--- src/rtl/fp_mul_pkg.sv ---
// rtl/fp_mul_pkg.sv - shared types and constants for the FP multiplier arbiter
package fp_mul_pkg;

  typedef enum logic [2:0] {
    RNE = 3'd0,
    RTZ = 3'd1,
    RDN = 3'd2,
    RUP = 3'd3,
    RMM = 3'd4
  } rmode_e;

  localparam logic [31:0] FP_QNAN = 32'h7FC00000;

  typedef enum logic [1:0] {
    IDLE = 2'd0,
    EXEC = 2'd1,
    RESP = 2'd2
  } arb_state_e;

  function automatic logic rmode_legal(input logic [2:0] rm);
    return rm <= RMM;
  endfunction

endpackage

--- src/rtl/fp_mul_arbiter_if.sv ---
// rtl/fp_mul_arbiter_if.sv - request/response bus between issue logic and the arbiter
interface fp_mul_arbiter_if #(
  parameter int NUM_REQ = 4
);
  localparam int ID_W = (NUM_REQ > 1) ? $clog2(NUM_REQ) : 1;

  logic [NUM_REQ-1:0]    req_valid;
  logic [NUM_REQ-1:0]    req_ready;
  logic [NUM_REQ*32-1:0] req_x;
  logic [NUM_REQ*32-1:0] req_y;
  logic [NUM_REQ*3-1:0]  req_rmode;
  logic                  rsp_valid;
  logic                  rsp_ready;
  logic [ID_W-1:0]       rsp_id;
  logic [31:0]           rsp_z;
  logic                  rsp_ovrf;
  logic                  rsp_udrf;
  logic                  rsp_inv;

  modport master (
    output req_valid, req_x, req_y, req_rmode, rsp_ready,
    input  req_ready, rsp_valid, rsp_id, rsp_z, rsp_ovrf, rsp_udrf, rsp_inv
  );

  modport slave (
    input  req_valid, req_x, req_y, req_rmode, rsp_ready,
    output req_ready, rsp_valid, rsp_id, rsp_z, rsp_ovrf, rsp_udrf, rsp_inv
  );

endinterface

--- src/rtl/fp_rr_arbiter.sv ---
// rtl/fp_rr_arbiter.sv - combinational round-robin pick starting at rr_ptr
module fp_rr_arbiter #(
  parameter int NUM_REQ = 4,
  parameter int ID_W    = 2
) (
  input  logic [NUM_REQ-1:0] req,
  input  logic [ID_W-1:0]    rr_ptr,
  output logic [NUM_REQ-1:0] grant,
  output logic [ID_W-1:0]    grant_idx,
  output logic               grant_any
);

  logic [ID_W-1:0] idx;

  always_comb begin
    grant     = '0;
    grant_idx = '0;
    grant_any = 1'b0;
    idx       = '0;
    for (int i = 0; i < NUM_REQ; i++) begin
      idx = ID_W'((int'(rr_ptr) + i) % NUM_REQ);
      if (!grant_any && req[idx]) begin
        grant_any  = 1'b1;
        grant[idx] = 1'b1;
        grant_idx  = idx;
      end
    end
  end

endmodule

--- src/rtl/fp_mul_arbiter.sv ---
// rtl/fp_mul_arbiter.sv - shares one FP multiplier among NUM_REQ requesters
module fp_mul_arbiter
  import fp_mul_pkg::*;
#(
  parameter int NUM_REQ = 4,
  parameter int MUL_LAT = 1
) (
  input  logic                clk,
  input  logic                rst_n,
  fp_mul_arbiter_if.slave     bus,
  output logic [31:0]         mul_fp_X,
  output logic [31:0]         mul_fp_Y,
  output logic [2:0]          mul_r_mode,
  input  logic [31:0]         mul_fp_Z,
  input  logic                mul_ovrf,
  input  logic                mul_udrf,
  output logic                busy
);

  localparam int ID_W  = (NUM_REQ > 1) ? $clog2(NUM_REQ) : 1;
  localparam int CNT_W = $clog2(MUL_LAT + 1);

  arb_state_e         state;
  logic [ID_W-1:0]    rr_ptr;
  logic [CNT_W-1:0]   cnt;
  logic [NUM_REQ-1:0] g_vec;
  logic [ID_W-1:0]    g_idx;
  logic               g_any;
  logic [31:0]        g_x;
  logic [31:0]        g_y;
  logic [2:0]         g_rm;

  fp_rr_arbiter #(
    .NUM_REQ (NUM_REQ),
    .ID_W    (ID_W)
  ) u_rr (
    .req       (bus.req_valid),
    .rr_ptr    (rr_ptr),
    .grant     (g_vec),
    .grant_idx (g_idx),
    .grant_any (g_any)
  );

  assign g_x  = bus.req_x[g_idx*32 +: 32];
  assign g_y  = bus.req_y[g_idx*32 +: 32];
  assign g_rm = bus.req_rmode[g_idx*3 +: 3];

  // Accept only while idle and out of reset so nothing handshakes into a dead op.
  assign bus.req_ready = (state == IDLE && rst_n) ? g_vec : '0;
  assign busy          = (state != IDLE);

  always_ff @(posedge clk or negedge rst_n) begin
    if (!rst_n) begin
      state         <= IDLE;
      rr_ptr        <= '0;
      cnt           <= '0;
      mul_fp_X      <= '0;
      mul_fp_Y      <= '0;
      mul_r_mode    <= '0;
      bus.rsp_valid <= 1'b0;
      bus.rsp_id    <= '0;
      bus.rsp_z     <= '0;
      bus.rsp_ovrf  <= 1'b0;
      bus.rsp_udrf  <= 1'b0;
      bus.rsp_inv   <= 1'b0;
    end else begin
      case (state)
        IDLE: begin
          if (g_any) begin
            bus.rsp_id <= g_idx;
            rr_ptr     <= ID_W'((int'(g_idx) + 1) % NUM_REQ);
            cnt        <= CNT_W'(MUL_LAT);
            // Illegal modes never reach the multiplier, so its inputs keep the last legal op.
            if (rmode_legal(g_rm)) begin
              mul_fp_X   <= g_x;
              mul_fp_Y   <= g_y;
              mul_r_mode <= g_rm;
              state      <= EXEC;
            end else begin
              bus.rsp_z     <= FP_QNAN;
              bus.rsp_ovrf  <= 1'b0;
              bus.rsp_udrf  <= 1'b0;
              bus.rsp_inv   <= 1'b1;
              bus.rsp_valid <= 1'b1;
              state         <= RESP;
            end
          end
        end
        EXEC: begin
          cnt <= cnt - 1'b1;
          if (cnt == CNT_W'(1)) begin
            bus.rsp_z     <= mul_fp_Z;
            bus.rsp_ovrf  <= mul_ovrf;
            bus.rsp_udrf  <= mul_udrf;
            bus.rsp_inv   <= 1'b0;
            bus.rsp_valid <= 1'b1;
            state         <= RESP;
          end
        end
        RESP: begin
          if (bus.rsp_ready) begin
            bus.rsp_valid <= 1'b0;
            state         <= IDLE;
          end
        end
        default: state <= IDLE;
      endcase
    end
  end

endmodule

--- src/flat_wrapper.sv ---
// flat-port wrapper written by rule: the top's interface ports become plain ports
module fp_mul_arbiter_flat import fp_mul_pkg::*;
#(
  parameter int NUM_REQ = 4,
  parameter int MUL_LAT = 1
)
  (clk, rst_n, mul_fp_X, mul_fp_Y, mul_r_mode, mul_fp_Z, mul_ovrf, mul_udrf, busy, bus_req_valid, bus_req_x, bus_req_y, bus_req_rmode, bus_rsp_ready, bus_req_ready, bus_rsp_valid, bus_rsp_id, bus_rsp_z, bus_rsp_ovrf, bus_rsp_udrf, bus_rsp_inv);
  fp_mul_arbiter_if #(.NUM_REQ(NUM_REQ)) bus_i ();
  input  logic clk;
  input  logic rst_n;
  output logic [31:0] mul_fp_X;
  output logic [31:0] mul_fp_Y;
  output logic [2:0] mul_r_mode;
  input  logic [31:0] mul_fp_Z;
  input  logic mul_ovrf;
  input  logic mul_udrf;
  output logic busy;
  input wire logic [$bits(bus_i.req_valid)-1:0] bus_req_valid;
  input wire logic [$bits(bus_i.req_x)-1:0] bus_req_x;
  input wire logic [$bits(bus_i.req_y)-1:0] bus_req_y;
  input wire logic [$bits(bus_i.req_rmode)-1:0] bus_req_rmode;
  input wire logic [$bits(bus_i.rsp_ready)-1:0] bus_rsp_ready;
  output wire logic [$bits(bus_i.req_ready)-1:0] bus_req_ready;
  output wire logic [$bits(bus_i.rsp_valid)-1:0] bus_rsp_valid;
  output wire logic [$bits(bus_i.rsp_id)-1:0] bus_rsp_id;
  output wire logic [$bits(bus_i.rsp_z)-1:0] bus_rsp_z;
  output wire logic [$bits(bus_i.rsp_ovrf)-1:0] bus_rsp_ovrf;
  output wire logic [$bits(bus_i.rsp_udrf)-1:0] bus_rsp_udrf;
  output wire logic [$bits(bus_i.rsp_inv)-1:0] bus_rsp_inv;
  assign bus_i.req_valid = bus_req_valid;
  assign bus_i.req_x = bus_req_x;
  assign bus_i.req_y = bus_req_y;
  assign bus_i.req_rmode = bus_req_rmode;
  assign bus_i.rsp_ready = bus_rsp_ready;
  assign bus_req_ready = bus_i.req_ready;
  assign bus_rsp_valid = bus_i.rsp_valid;
  assign bus_rsp_id = bus_i.rsp_id;
  assign bus_rsp_z = bus_i.rsp_z;
  assign bus_rsp_ovrf = bus_i.rsp_ovrf;
  assign bus_rsp_udrf = bus_i.rsp_udrf;
  assign bus_rsp_inv = bus_i.rsp_inv;
  fp_mul_arbiter #(.NUM_REQ(NUM_REQ), .MUL_LAT(MUL_LAT)) u_core (.clk(clk), .rst_n(rst_n), .bus(bus_i), .mul_fp_X(mul_fp_X), .mul_fp_Y(mul_fp_Y), .mul_r_mode(mul_r_mode), .mul_fp_Z(mul_fp_Z), .mul_ovrf(mul_ovrf), .mul_udrf(mul_udrf), .busy(busy));
endmodule
--- config.mk ---
export PLATFORM = asap7
export DESIGN_NAME = fp_mul_arbiter_flat
export DESIGN_NICKNAME = d
export VERILOG_FILES = /design/src/rtl/fp_mul_pkg.sv /design/src/rtl/fp_mul_arbiter_if.sv /design/src/rtl/fp_rr_arbiter.sv /design/src/rtl/fp_mul_arbiter.sv /design/src/flat_wrapper.sv
export SDC_FILE = /design/constraint.sdc
export NUM_CORES = 1
export LEC_CHECK = 0
export BUFFER_PORTS_ARGS = -buffer_cell BUFx2_ASAP7_75t_R
export CAP_MARGIN = 30
export CORE_ASPECT_RATIO = 1.2
export CORE_MARGIN = 1
export CORE_UTILIZATION = 35
export CORNER = TC
export CTS_CLUSTER_SIZE = 24
export DETAILED_ROUTE_END_ITERATION = 8
export PLACE_DENSITY = 0.68
export SLEW_MARGIN = 15
export SYNTH_ARGS = -nofsm -noshare
export SYNTH_HDL_FRONTEND = slang
export SYNTH_SLANG_ARGS = --single-unit
export TNS_END_PERCENT = 5
--- constraint.sdc ---
# times in ps, capacitances in fF
create_clock -name clk -period 680 [get_ports clk]
set_clock_uncertainty 20 [all_clocks]
set_input_delay 204 -clock clk [delete_from_list [all_inputs] [get_ports clk]]
set_output_delay 204 -clock clk [all_outputs]
set_load 1 [all_outputs]
**Yosys cells after proc, flatten, opt, wreduce, memory -nomap -nowiden**

Index checks and enable logic that the tools add are counted.

- Register bits after elaboration: 110
- Latch bits: 0
- RAM bits: 0
- Bits in read-only memories: 0
- Bits of input ports: 309
- Output and inout port bits: 110
- Word-level logic and storage cells: 113
- Memories kept: 0

- Add/sub/neg operators: 5
- Multiply operators: 1
- Divide/modulo/power cells: 0
- Order comparisons: 9
- Eq/ne operators: 6
- Shift operators: 3
- Mux-type cells: 53
- Bitwise gates (word level): 3
- Reduce and logical (&&, ||, !) cells: 21

Operators by type and width:

| kind | number |
|---|---|
| variable part select 128 x 8 -> 32 bit | 2 |
| 2-to-1 mux 32 bit | 3 |
| case mux 32 bit (2 select lines) | 1 |
| 2-to-1 mux 1 bit | 22 |
| 2-to-1 mux 4 bit | 5 |
| 2-to-1 mux 2 bit | 8 |
| < comparator 2 x 3 -> 1 bit (second input constant) | 4 |
| OR 4 bit | 3 |
| variable part select 12 x 5 -> 3 bit | 1 |
| binary-select mux 1 bit (select 2 bit) | 4 |
| demux 1 bit (select 2 bit) | 4 |
| >= comparator 2 x 1 -> 1 bit (second input constant) | 4 |
| logical AND 1 bit | 8 |
| case mux 1 bit (2 select lines) | 4 |
| case mux 2 bit (3 select lines) | 1 |
| AND reduction 3 bit | 2 |
| AND reduction 5 bit | 1 |
| adder 2 x 1 -> 2 bit (second input constant) | 2 |
| adder 2 bit (second input constant) | 2 |
| multiplier 2 x 2 -> 4 bit (second input constant) | 1 |
| != test 2 x 1 -> 1 bit (second input constant) | 2 |
| != test 2 bit (second input constant) | 2 |
| AND reduction 2 bit | 2 |
| AND reduction 4 bit | 1 |
| 9 further kinds | 12 |

**Depth between registers and ports, before layout**

Gate-level depths: netlist of the first run.

- Word-level depth: 18
- Depth in mapped cells: 11

**Cells and area by module**

From an unflattened synthesis of the first run, not the netlist that was laid out.

- Cells, all modules: 945
- Area total of the unflattened synthesis: 115.488 sq um

Modules (own cells, without submodules):

| module | instances | cells each | area each (sq um) |
|---|---|---|---|
| fp_mul_arbiter | 1 | 912 | 111.785 |
| fp_rr_arbiter | 1 | 33 | 3.703 |

**Least setup slack after synthesis of the first run**

Ideal clock, no wire load.

- Kind: input to output
- From: input port bus_req_valid[3]
- To: output port bus_req_ready[1]
- Arrival time: 392.9 ps
- Required time: 456.0 ps
- Slack: 63.1 ps
- Stages: 7
- Buffers on the path: 3
- Cell sequence: INVx1 -> AO22x1 -> OAI21x1 -> BUFx3 -> BUFx3 -> BUFx2 -> AND3x1

- Word-level cells in the longest chain between the ends: 13
- Elaborated cells on any way between the ends: 25
- Classes of those cells: mux (16); bitwise (3); reduce/logical (6)

RTL lines:

| item | line | RTL |
|---|---|---|
| start: declaration | flat_wrapper.sv:18 | `input wire logic [$bits(bus_i.req_valid)-1:0] bus_req_valid;` |
| binary-select mux 1 bit (select 2 bit) | fp_rr_arbiter.sv:22 | `if (!grant_any && req[idx]) begin` |
| 2-to-1 mux 1 bit (implied by the code) | fp_rr_arbiter.sv:22 |  |
| 2-to-1 mux 1 bit | fp_rr_arbiter.sv:22 |  |
| logical NOT 1 bit | fp_rr_arbiter.sv:22 |  |
| logical AND 1 bit | fp_rr_arbiter.sv:22 |  |
| 2-to-1 mux 1 bit | fp_rr_arbiter.sv:22 |  |
| logical NOT 1 bit | fp_rr_arbiter.sv:22 |  |
| logical AND 1 bit | fp_rr_arbiter.sv:22 |  |
| 2-to-1 mux 1 bit | fp_rr_arbiter.sv:22 |  |
| logical NOT 1 bit | fp_rr_arbiter.sv:22 |  |
| logical AND 1 bit | fp_rr_arbiter.sv:22 |  |
| 2-to-1 mux 4 bit * | fp_rr_arbiter.sv:22 |  |
| 2-to-1 mux 4 bit * | fp_mul_arbiter.sv:49 | `assign bus.req_ready = (state == IDLE && rst_n) ? g_vec : '0;` |
| end: declaration | flat_wrapper.sv:23 | `output wire logic [$bits(bus_i.req_ready)-1:0] bus_req_ready;` |

Every way passes the cells marked *; elsewhere a longest branch is shown, timed or not. The select of a mux whose other input is x is not followed.

**Worst setup path in the final report of the first run**

- From: input port bus_req_valid[3]
- To: output port bus_req_ready[3]

The elaborated chain is that of the path after synthesis.

==> results.ini, run 1 <==
[drt]
post_drt_wl_per_cell_um = 2.26
firstDrtPassIters = 4
viasPerCell = 6.81
wl_um = 3500
drcViolationCount = 0
ant_nets = 0
vias = 10500
drt_iter0_drc = 150

[layout]
multi_input_area_sq_um = 63.6
seq_area_sq_um = 41.7
diodes = 0
final_nets = 1706
fill_cells = 1783
synthToLayoutAreaGrowth_pct = 31.0
drive_gt1_share_pct = 58.8

[grt]
grt_pass1_vias = 10000
grt_max_degree = 131
grt_usage_pct = 10.2
grt-ovfl-total = 0
grt_pass1_wl_um = 5300

[logic_synthesis]
yosys_warnings = 1
netlist_top_cells_count = AND2x2 (231), INVx1 (113), DFFASRHQNx1 (110)
synth_top_area_cell = DFFASRHQNx1
seq_area_frac_synth_pct = 35.7
synth_most_common_cell = AND2x2
synth_seq_cells = 110
synthDominantCellAreaShare_pct = 35.7
yosys_most_used_dff = DFFASRHQNx1
syn_area_per_cell_sq_um = 0.126
synthCells = 925
synth.area.top_cells = DFFASRHQNx1 (36%), AND2x2 (17%), AO21x1 (7.5%)
async_flop_share_pct = 100
synth.distinct_cells = 30
syn_area_sq_um = 117

[cts]
cts.sinks = 110
cts.clk_slew.worst_paths_ps = 31
cts-resized-gates = 0
cts_tree = done
htreeDepth = 3
cts_max_path_buffers = 2
clk_latency_ps = 68
cts-buffers-inserted = 9
cts_setup_buffers = 0
cts_hold_buf = 0
root_buffer = BUFx4

[power]
swShare_pct = 39.6
p_sw_uw = 587
peakVddDrop_mv = 3.70
p_int_uw = 895
p_per_area_nw_per_um2 = 9690
leakagePower_uw = 0.109
seqPwrFrac_pct = 24.4
clkPwrFrac_pct = 6.5
comb_power_share_pct = 69.1

[sta]
setup_viol = 0
setup_tns_ps = 0
period_needed_ps = 592
tightestPinTransition_ps = 254
timing.hold.ws_ps = 49.1
fmax_mhz = 1690
slew_viol_final = 0
finalCritPeriodShare_pct = 87.1
report.final.hold_viol_count = 0
slew_headroom_pct = 20.5
rsz0062_at_grt = false

[critical_path]
cp.required_ps = 456
timing.rr.start = u_core.rr_ptr[0]
worstPathArrival_ps = 368
slowest_stage = AO22x1
rr_worst_depth = 9
rr_endpoint = u_core.state[0]
worst_setup_path_start_kind = input port
crit_top_cell = BUFx2
ff2ff_setup_slack_ps = 171
worstPathCellList = BUFx2, INVx1, AO22x1, OAI21x1, AND3x1, BUFx2
cp-startpoint = bus_req_valid[3]
crit_path_end = bus_req_ready[3]
max_stage_delay_ps = 45
crit_path_max_fanout = 8
crit_path_end_kind = primary output
critPathKind = input port to primary output

[floorplanning]
io_pins = 419
initial_utilization_pct = 35.6
core_area_sq_um = 328
fp.dieW_um = 18.7
rows = 73
die_h_um = 22.0
die_area_sq_um = 411

[worst_hold_path]
hold_class = register to register

[placed_design]
io_buffers = 418
place_hpwl_um = 2660
gp_congestion = 0.589

[run]
maxCapViolCount = 0

[outcome]
status = finished clean

-- per-stage QoR --
stage	utilization (%)	power (uW)	area [sq um]	instances	setup WS [ps]
after detailed placement	46.2	1390	151	1532	79.9
final	46.6	1480	153	1546	87.6
after CTS	46.6	1490	153	1546	88.7
after global routing	46.6	1550	153	1546	81.1
after global placement	46.2	1380	151	1532	81.2
after floorplan	-	1210	122	1034	63.1
-- worst min path at each step --
stage                         from                   to  slack [ps]  cells past startpoint
2_1_floorplan   u_core.bus.rsp_inv   u_core.bus.rsp_inv          46                      1
3_3_place_gp    u_core.bus.rsp_inv   u_core.bus.rsp_inv          49                      1
3_5_place_dp    u_core.mul_fp_Y[9]   u_core.mul_fp_Y[9]          50                      2
4_1_cts        u_core.mul_fp_Y[23]  u_core.mul_fp_Y[23]          49                      2
5_1_grt         u_core.mul_fp_Y[2]   u_core.mul_fp_Y[2]          51                      2
6_report       u_core.mul_fp_X[10]  u_core.mul_fp_X[10]          49                      2
-- sequential cells by signal (all words and copies together), names as in the netlist --
name	flops
u_core.rr_ptr	2
u_core.bus.rsp_valid	1
u_core.bus.rsp_id	2
u_core.bus.rsp_inv	1
u_core.bus.rsp_z	32
u_core.bus.rsp_udrf	1
u_core.mul_fp_Y	32
u_core.cnt	1
u_core.mul_fp_X	32
u_core.state	2
u_core.bus.rsp_ovrf	1
u_core.mul_r_mode	3
-- power groups by stage --
stage / clock network, uW / logic [uW] / registers (uW)
detailed placement: 0 / 1020 / 368
global route: 105 / 1080 / 367
floorplan: 0 / 843 / 363
global placement: 0 / 1020 / 368
CTS: 99.6 / 1030 / 362
finish: 96.1 / 1020 / 362
-- logic make-up after synthesis --
| group | count (synthesis) | synth area share, % |
|---|---|---|
| and+or+nand+nor | 315 | 23.6 |
| AOI/OAI and AO/OA | 305 | 30.7 |
| buffers and inverters | 193 | 9.82 |
| DFF | 110 | 35.7 |
| xor gates and xnor gates | 1 | 0.137 |
| other | 1 | 0.0375 |
-- area by class of cell --
cell class | count | area share [%]
tie cells | 110 | 3.15
inverters | 113 | 3.23
multi-input cells | 621 | 41.6
repair buffers | 432 | 21.0
well taps | 146 | 2.78
flip-flops and latches | 110 | 27.3
clock inverters | 3 | 0.162
clock buffers | 11 | 0.782
-- cell usage in the layout, fill, tap and decap left out, drive strengths merged --
cell type / count
AO22: 92
TIEHI: 110
OA211: 72
OAI21: 5
AND3: 7
OAI22: 9
AO32: 2
DFFASRHQN: 110
AOI211: 2
AOI21: 10
AND2: 231
INV: 116
XNOR2: 1
OR2: 1
OR3: 66
NAND2: 3
OA21: 6
AOI221: 1
AO211: 4
AOI22: 1
AO21: 100
BUF: 443
AND4: 2
OR4: 1
NOR2: 4
AO221: 1
-- routing by layer --
metal / up-vias / part of all wire [%] / GRT usage (%) / wire length [um]
M3: 809 / 44 / 19.3 / 1560
M6: 2 / 0 / 0 / 0
M1: 3988 / - / - / -
M4: 268 / 13 / 5.08 / 459
M7: - / 0.057 / 0 / 2
M5: 2 / 8.8 / 5.07 / 309
M2: 5453 / 33 / 20.8 / 1170
-- critical path: cells and delay by family --
family | cells | cell delay [ps]
simple gates | 1 | 29
buf+inv | 3 | 56
compound gates | 2 | 77
(Power assumes the default switching activity.)
==> run 2, diff against run 1 <==
GPL_TIMING_DRIVEN = 0   (was not set)
==> run 2 against run 1 <==
Sequential cell count unchanged. Sequential share of layout area decreased by 1.0 points. Critical path depth is 1 higher. Global-route usage is 0.66 points higher. Core utilization rose by 1.9 points. Setup slack got worse by 67 ps. Clock-buffer cell count up 1. Die area is the same.
==> results.ini, run 2 (synthesized netlist as in run 1, its figures left out) <==
[layout]
final_cell_mix = BUFx2 (473), AND2x2 (231), INVx1 (113)
final_nets = 1770
fin_util_pct = 48.5
synthToLayoutAreaGrowth_pct = 36.2
drive_gt1_share_pct = 60.6
largest_registers = u_core.bus.rsp_z x32, u_core.mul_fp_X x32, u_core.mul_fp_Y x32
diodes = 0
layout_commonest_cell = BUFx2
fill_cells = 1863

[cts]
clk_latency_ps = 69
cts.clk_slew.worst_paths_ps = 33
root_buffer = BUFx4
cts_tree = done
cts_hold_buf = 0
htreeDepth = 3
cts_setup_buffers = 0
cts-buffers-inserted = 9
cts_max_path_buffers = 2
cts.sinks = 110

[power]
peakVddDrop_mv = 4.78
leakagePower_uw = 0.116
p_per_area_nw_per_um2 = 9830

[floorplanning]
rows = 73
die_area_sq_um = 411
core_area_sq_um = 328
fp.dieW_um = 18.7
die_h_um = 22.0
initial_utilization_pct = 35.6
io_pins = 419

[critical_path]
crit_path_max_fanout = 19
cp-startpoint = bus_req_valid[3]
crit_path_end_kind = primary output
worst_setup_path_start_kind = input port
cp.required_ps = 456
critPathKind = input port to primary output
timing.rr.start = u_core.rr_ptr[0]
worstPathArrival_ps = 436

[worst_hold_path]
hold_class = register to register
hold_path.startpoint = u_core.mul_fp_X[11]

[sta]
report.final.hold_viol_count = 0
worst_slack_ps = 20.2
period_needed_ps = 660
finalCritPeriodShare_pct = 97.0
slew_viol_final = 0
tightestPinTransition_ps = 104
rsz0062_at_grt = false
slew_headroom_pct = 67.5
setup_viol = 0
fmax_mhz = 1520
timing.hold.ws_ps = 48.7

[drt]
post_drt_wl_per_cell_um = 2.30
wl_um = 3710
drt_iter0_drc = 184
viasPerCell = 6.70
drcViolationCount = 0
ant_nets = 0
drt-m2-wl_um = 1280
dr_wl_m3_um = 1680
vias = 10800
firstDrtPassIters = 4
dr_wl_m4_um = 457

[placed_design]
gp_congestion = 0.603
io_buffers = 418
dp_slack_ps = -22.9
place_hpwl_um = 3090

[grt]
grt_max_degree = 47
grt_pass1_vias = 10500
grt-ovfl-total = 0
grt_pass1_wl_um = 5570
grt_usage_pct = 10.8

[outcome]
status = finished clean

[run]
maxCapViolCount = 0

==> run 2: cell count changes in the layout (fill, tap and decap cells not counted) <==
| cell | before | now |
|---|---|---|
| BUFx16f | 0 | 1 |
| CKINVDCx5p33 | 0 | 1 |
| BUFx6f | 4 | 6 |
| AO21x1 | 99 | 100 |
| AO21x2 | 1 | 0 |
| BUFx2 | 418 | 473 |
| INVx3 | 1 | 0 |
| BUFx4 | 9 | 10 |
| CKINVDCx6p67 | 0 | 1 |
| BUFx10 | 3 | 2 |
| BUFx24 | 0 | 1 |
| BUFx4f | 0 | 1 |
| BUFx3 | 9 | 14 |
==> run 2: layer usage <==
layer | part of all wire, % | vias to the layer above | GRT usage [%]
M1 | - | 4118 | -
M5 | 7.9 | 2 | 4.90
M6 | 0 | 0 | 0
M3 | 45 | 768 | 21.0
M2 | 34 | 5632 | 22.5
M7 | 0 | - | 0
M4 | 12 | 276 | 4.97
==> run 2: final cells by class <==
| class | count | area (sq um) | area share, % |
|---|---|---|---|
| multi-input cells | 621 | 63.6 | 40.0 |
| flip-flops and latches | 110 | 41.7 | 26.2 |
| repair buffers | 420 | 31.3 | 19.7 |
| plain buffers | 76 | 6.23 | 3.92 |
| inverters | 113 | 4.94 | 3.11 |
| tie cells | 110 | 4.81 | 3.03 |
| well taps | 146 | 4.26 | 2.68 |
| clock buffers | 12 | 1.40 | 0.880 |
| clock inverters | 4 | 0.846 | 0.532 |
==> run 2: final timing paths <==
check                                            end  slack [ps]  depth (start not counted)
worst min-delay path             u_core.mul_fp_X[11]          49                          2
worst max-delay path                bus_req_ready[2]          20                          7
max in group asynchronous       u_core.mul_r_mode[1]         419                          2
worst max register to register  u_core.bus.rsp_z[25]         237                          9
worst min register to register   u_core.mul_fp_X[11]          49                          2
min in group asynchronous        u_core.mul_fp_X[21]         119                          1
==> run 2: what timing repair did <==
action	in CTS	in global routing
gates resized for setup	1	0
endpoints found under the setup margin	3	2
gates cloned	0	0
==> run 2: critical path: stages <==
cell and delay, ps:
BUFx2 21, INVx1 15, AO22x1 44, OA21x2 42
BUFx3 42, AND3x1 35, BUFx2 21
==> run 2: report_power, final <==
part	internal, uW	switching [uW]
clock network	41.8	68.7
registers	328	33.2
logic	573	518
==> run 2: per-stage QoR <==
stage          std cells  setup TNS [ps]  instance area, sq um  power [uW]
6_report            1612               0                   159        1560
5_1_grt             1612               0                   159        1630
2_1_floorplan       1034               0                   122        1210
4_1_cts             1614               0                   159        1570
3_5_place_dp        1600           -54.6                   157        1470
3_3_place_gp        1598            -418                   156        1460
==> run 3, diff against run 2 <==
CORE_UTILIZATION = 53   (was 35)
PLACE_DENSITY = 0.93   (was 0.68)
==> run 3 against run 2 <==
Cell count down 1.6%. Via count grew 2.3%. Critical path depth rose by 1. Maximum frequency shrank 1.4%. Hold slack worse by 0.23 ps. Clock-buffer cell count down 1. Design area is 0.36% lower. Non-clock buffer count increased by 3. Routed wire length decreased by 3.0%. Sequential cell count did not move. First-iteration DRC count rose by 36%. Critical endpoint is now bus_req_ready[1].
==> results.ini, run 3 (synthesized netlist as in run 1, its figures left out) <==
[worst_hold_path]
hold_class = register to register
hold_path.startpoint = u_core.mul_r_mode[0]
min_path_cells = 2

[cts]
cts.clk_slew.worst_paths_ps = 32
cts.sinks = 110
cts_tree = done
cts_hold_buf = 0
cts_setup_buffers = 0
cts-buffers-inserted = 9
root_buffer = BUFx4
htreeDepth = 3
clk_latency_ps = 67
cts_max_path_buffers = 2

[power]
p_per_area_nw_per_um2 = 9900
peakVddDrop_mv = 2.88
power_uw = 1570
leakagePower_uw = 0.116

[sta]
finalCritPeriodShare_pct = 98.4
slew_headroom_pct = 74.0
tightestPinTransition_ps = 83.0
period_needed_ps = 669
rsz0062_at_grt = false
slew_viol_final = 0
report.final.hold_viol_count = 0
setup_viol = 0
fmax_mhz = 1490

[floorplanning]
rows = 59
initial_utilization_pct = 54.3
fp.dieW_um = 15.5
die_h_um = 18.3
core_area_sq_um = 215
die_area_sq_um = 284
io_pins = 419

[drt]
firstDrtPassIters = 4
wl_um = 3600
post_drt_wl_per_cell_um = 2.27
ant_nets = 0
viasPerCell = 6.96
vias = 11000
drt_iter0_drc = 251
drcViolationCount = 0

[critical_path]
critPathKind = input port to primary output
cp.required_ps = 456
rr_worst_depth = 9
timing.rr.start = u_core.rr_ptr[0]
ff2ff_setup_slack_ps = 264
crit_path_max_fanout = 10
crit_path_end_kind = primary output
cp-startpoint = bus_req_valid[1]
worst_setup_path_start_kind = input port
worstPathArrival_ps = 445

[placed_design]
place_hpwl_um = 3030
io_buffers = 418
dp_cells = 1572
gp_congestion = 0.593

[grt]
grt_max_degree = 48
grt-ovfl-total = 0
grt_pass1_vias = 10700
grt_pass1_wl_um = 5460
grt_usage_pct = 15.0

[layout]
final_cells = 1587
final_cell_mix = BUFx2 (474), AND2x2 (231), INVx1 (113)
drive_gt1_share_pct = 60.8
layout_commonest_cell = BUFx2
multi_input_area_sq_um = 63.6
diodes = 0
final_nets = 1773
synthToLayoutAreaGrowth_pct = 35.7
seq_area_sq_um = 41.7
largest_registers = u_core.bus.rsp_z x32, u_core.mul_fp_X x32, u_core.mul_fp_Y x32
fill_cells = 1131

[outcome]
status = finished clean

[run]
maxCapViolCount = 0

[run 3: cell types whose count changed in the layout (fill, tap and decap cells not counted), sizes merged]
cell	change
INV	+2
CKINVDC	-1
BUF	+2
[run 3: through the flow]
step	utilization [%]	setup TNS, ps	setup WS (ps)	area (sq um)	hold slack (ps)
global route	73.7	0	1.08	158	50.3
floorplan	-	0	63.1	122	46.4
global placement	72.3	-347	-87.5	155	49.3
detailed placement	72.7	-28.3	-14.5	156	49.9
CTS	73.6	0	2.75	158	48.8
finish	73.7	0	10.6	158	48.5
[run 3: area by class of cell]
class	instances	share of cell area (%)
repair buffers	420	19.8
tie cells	110	3.04
flip-flops and latches	110	26.3
clock buffers	11	0.837
multi-input cells	621	40.1
well taps	118	2.17
inverters	113	3.12
clock inverters	5	0.497
plain buffers	79	4.08
[run 3: worst paths after layout]
| path | endpoint |
|---|---|
| min reg2reg | u_core.mul_r_mode[0] |
| max | bus_req_ready[1] |
| max in group asynchronous | u_core.mul_r_mode[0] |
| max reg2reg | u_core.mul_fp_Y[30] |
| min | u_core.mul_r_mode[0] |
| min in group asynchronous | u_core.bus.rsp_z[26] |
[run 3: what timing repair did]
| item | CTS | global route |
|---|---|---|
| endpoints found under the setup margin | 2 | 3 |
| hold endpoints to repair | 0 | 0 |
| gates resized for setup | 0 | 3 |
[run 3: critical path: stages]
cell and delay (ps):
BUFx2 22, INVx1 15, OA211x2 40, OAI21x1 29, BUFx3 37, BUFx2 40, AND3x1 32, BUFx2 20
[run 3: report_power, final]
part           switching [uW]  internal [uW]  leakage [uW]
Sequential               34.6            327        0.0189
Clock                    70.0           41.7       0.00243
Combinational             518            576        0.0950
[run 3: per-layer routing]
layer	track usage [%]	vias to the layer above	routed length, um
M7	0	-	0
M6	0	0	0
M5	8.50	2	329
M4	6.74	297	579
M3	28.7	1074	1640
M2	30.5	5551	1050
M1	-	4124	-
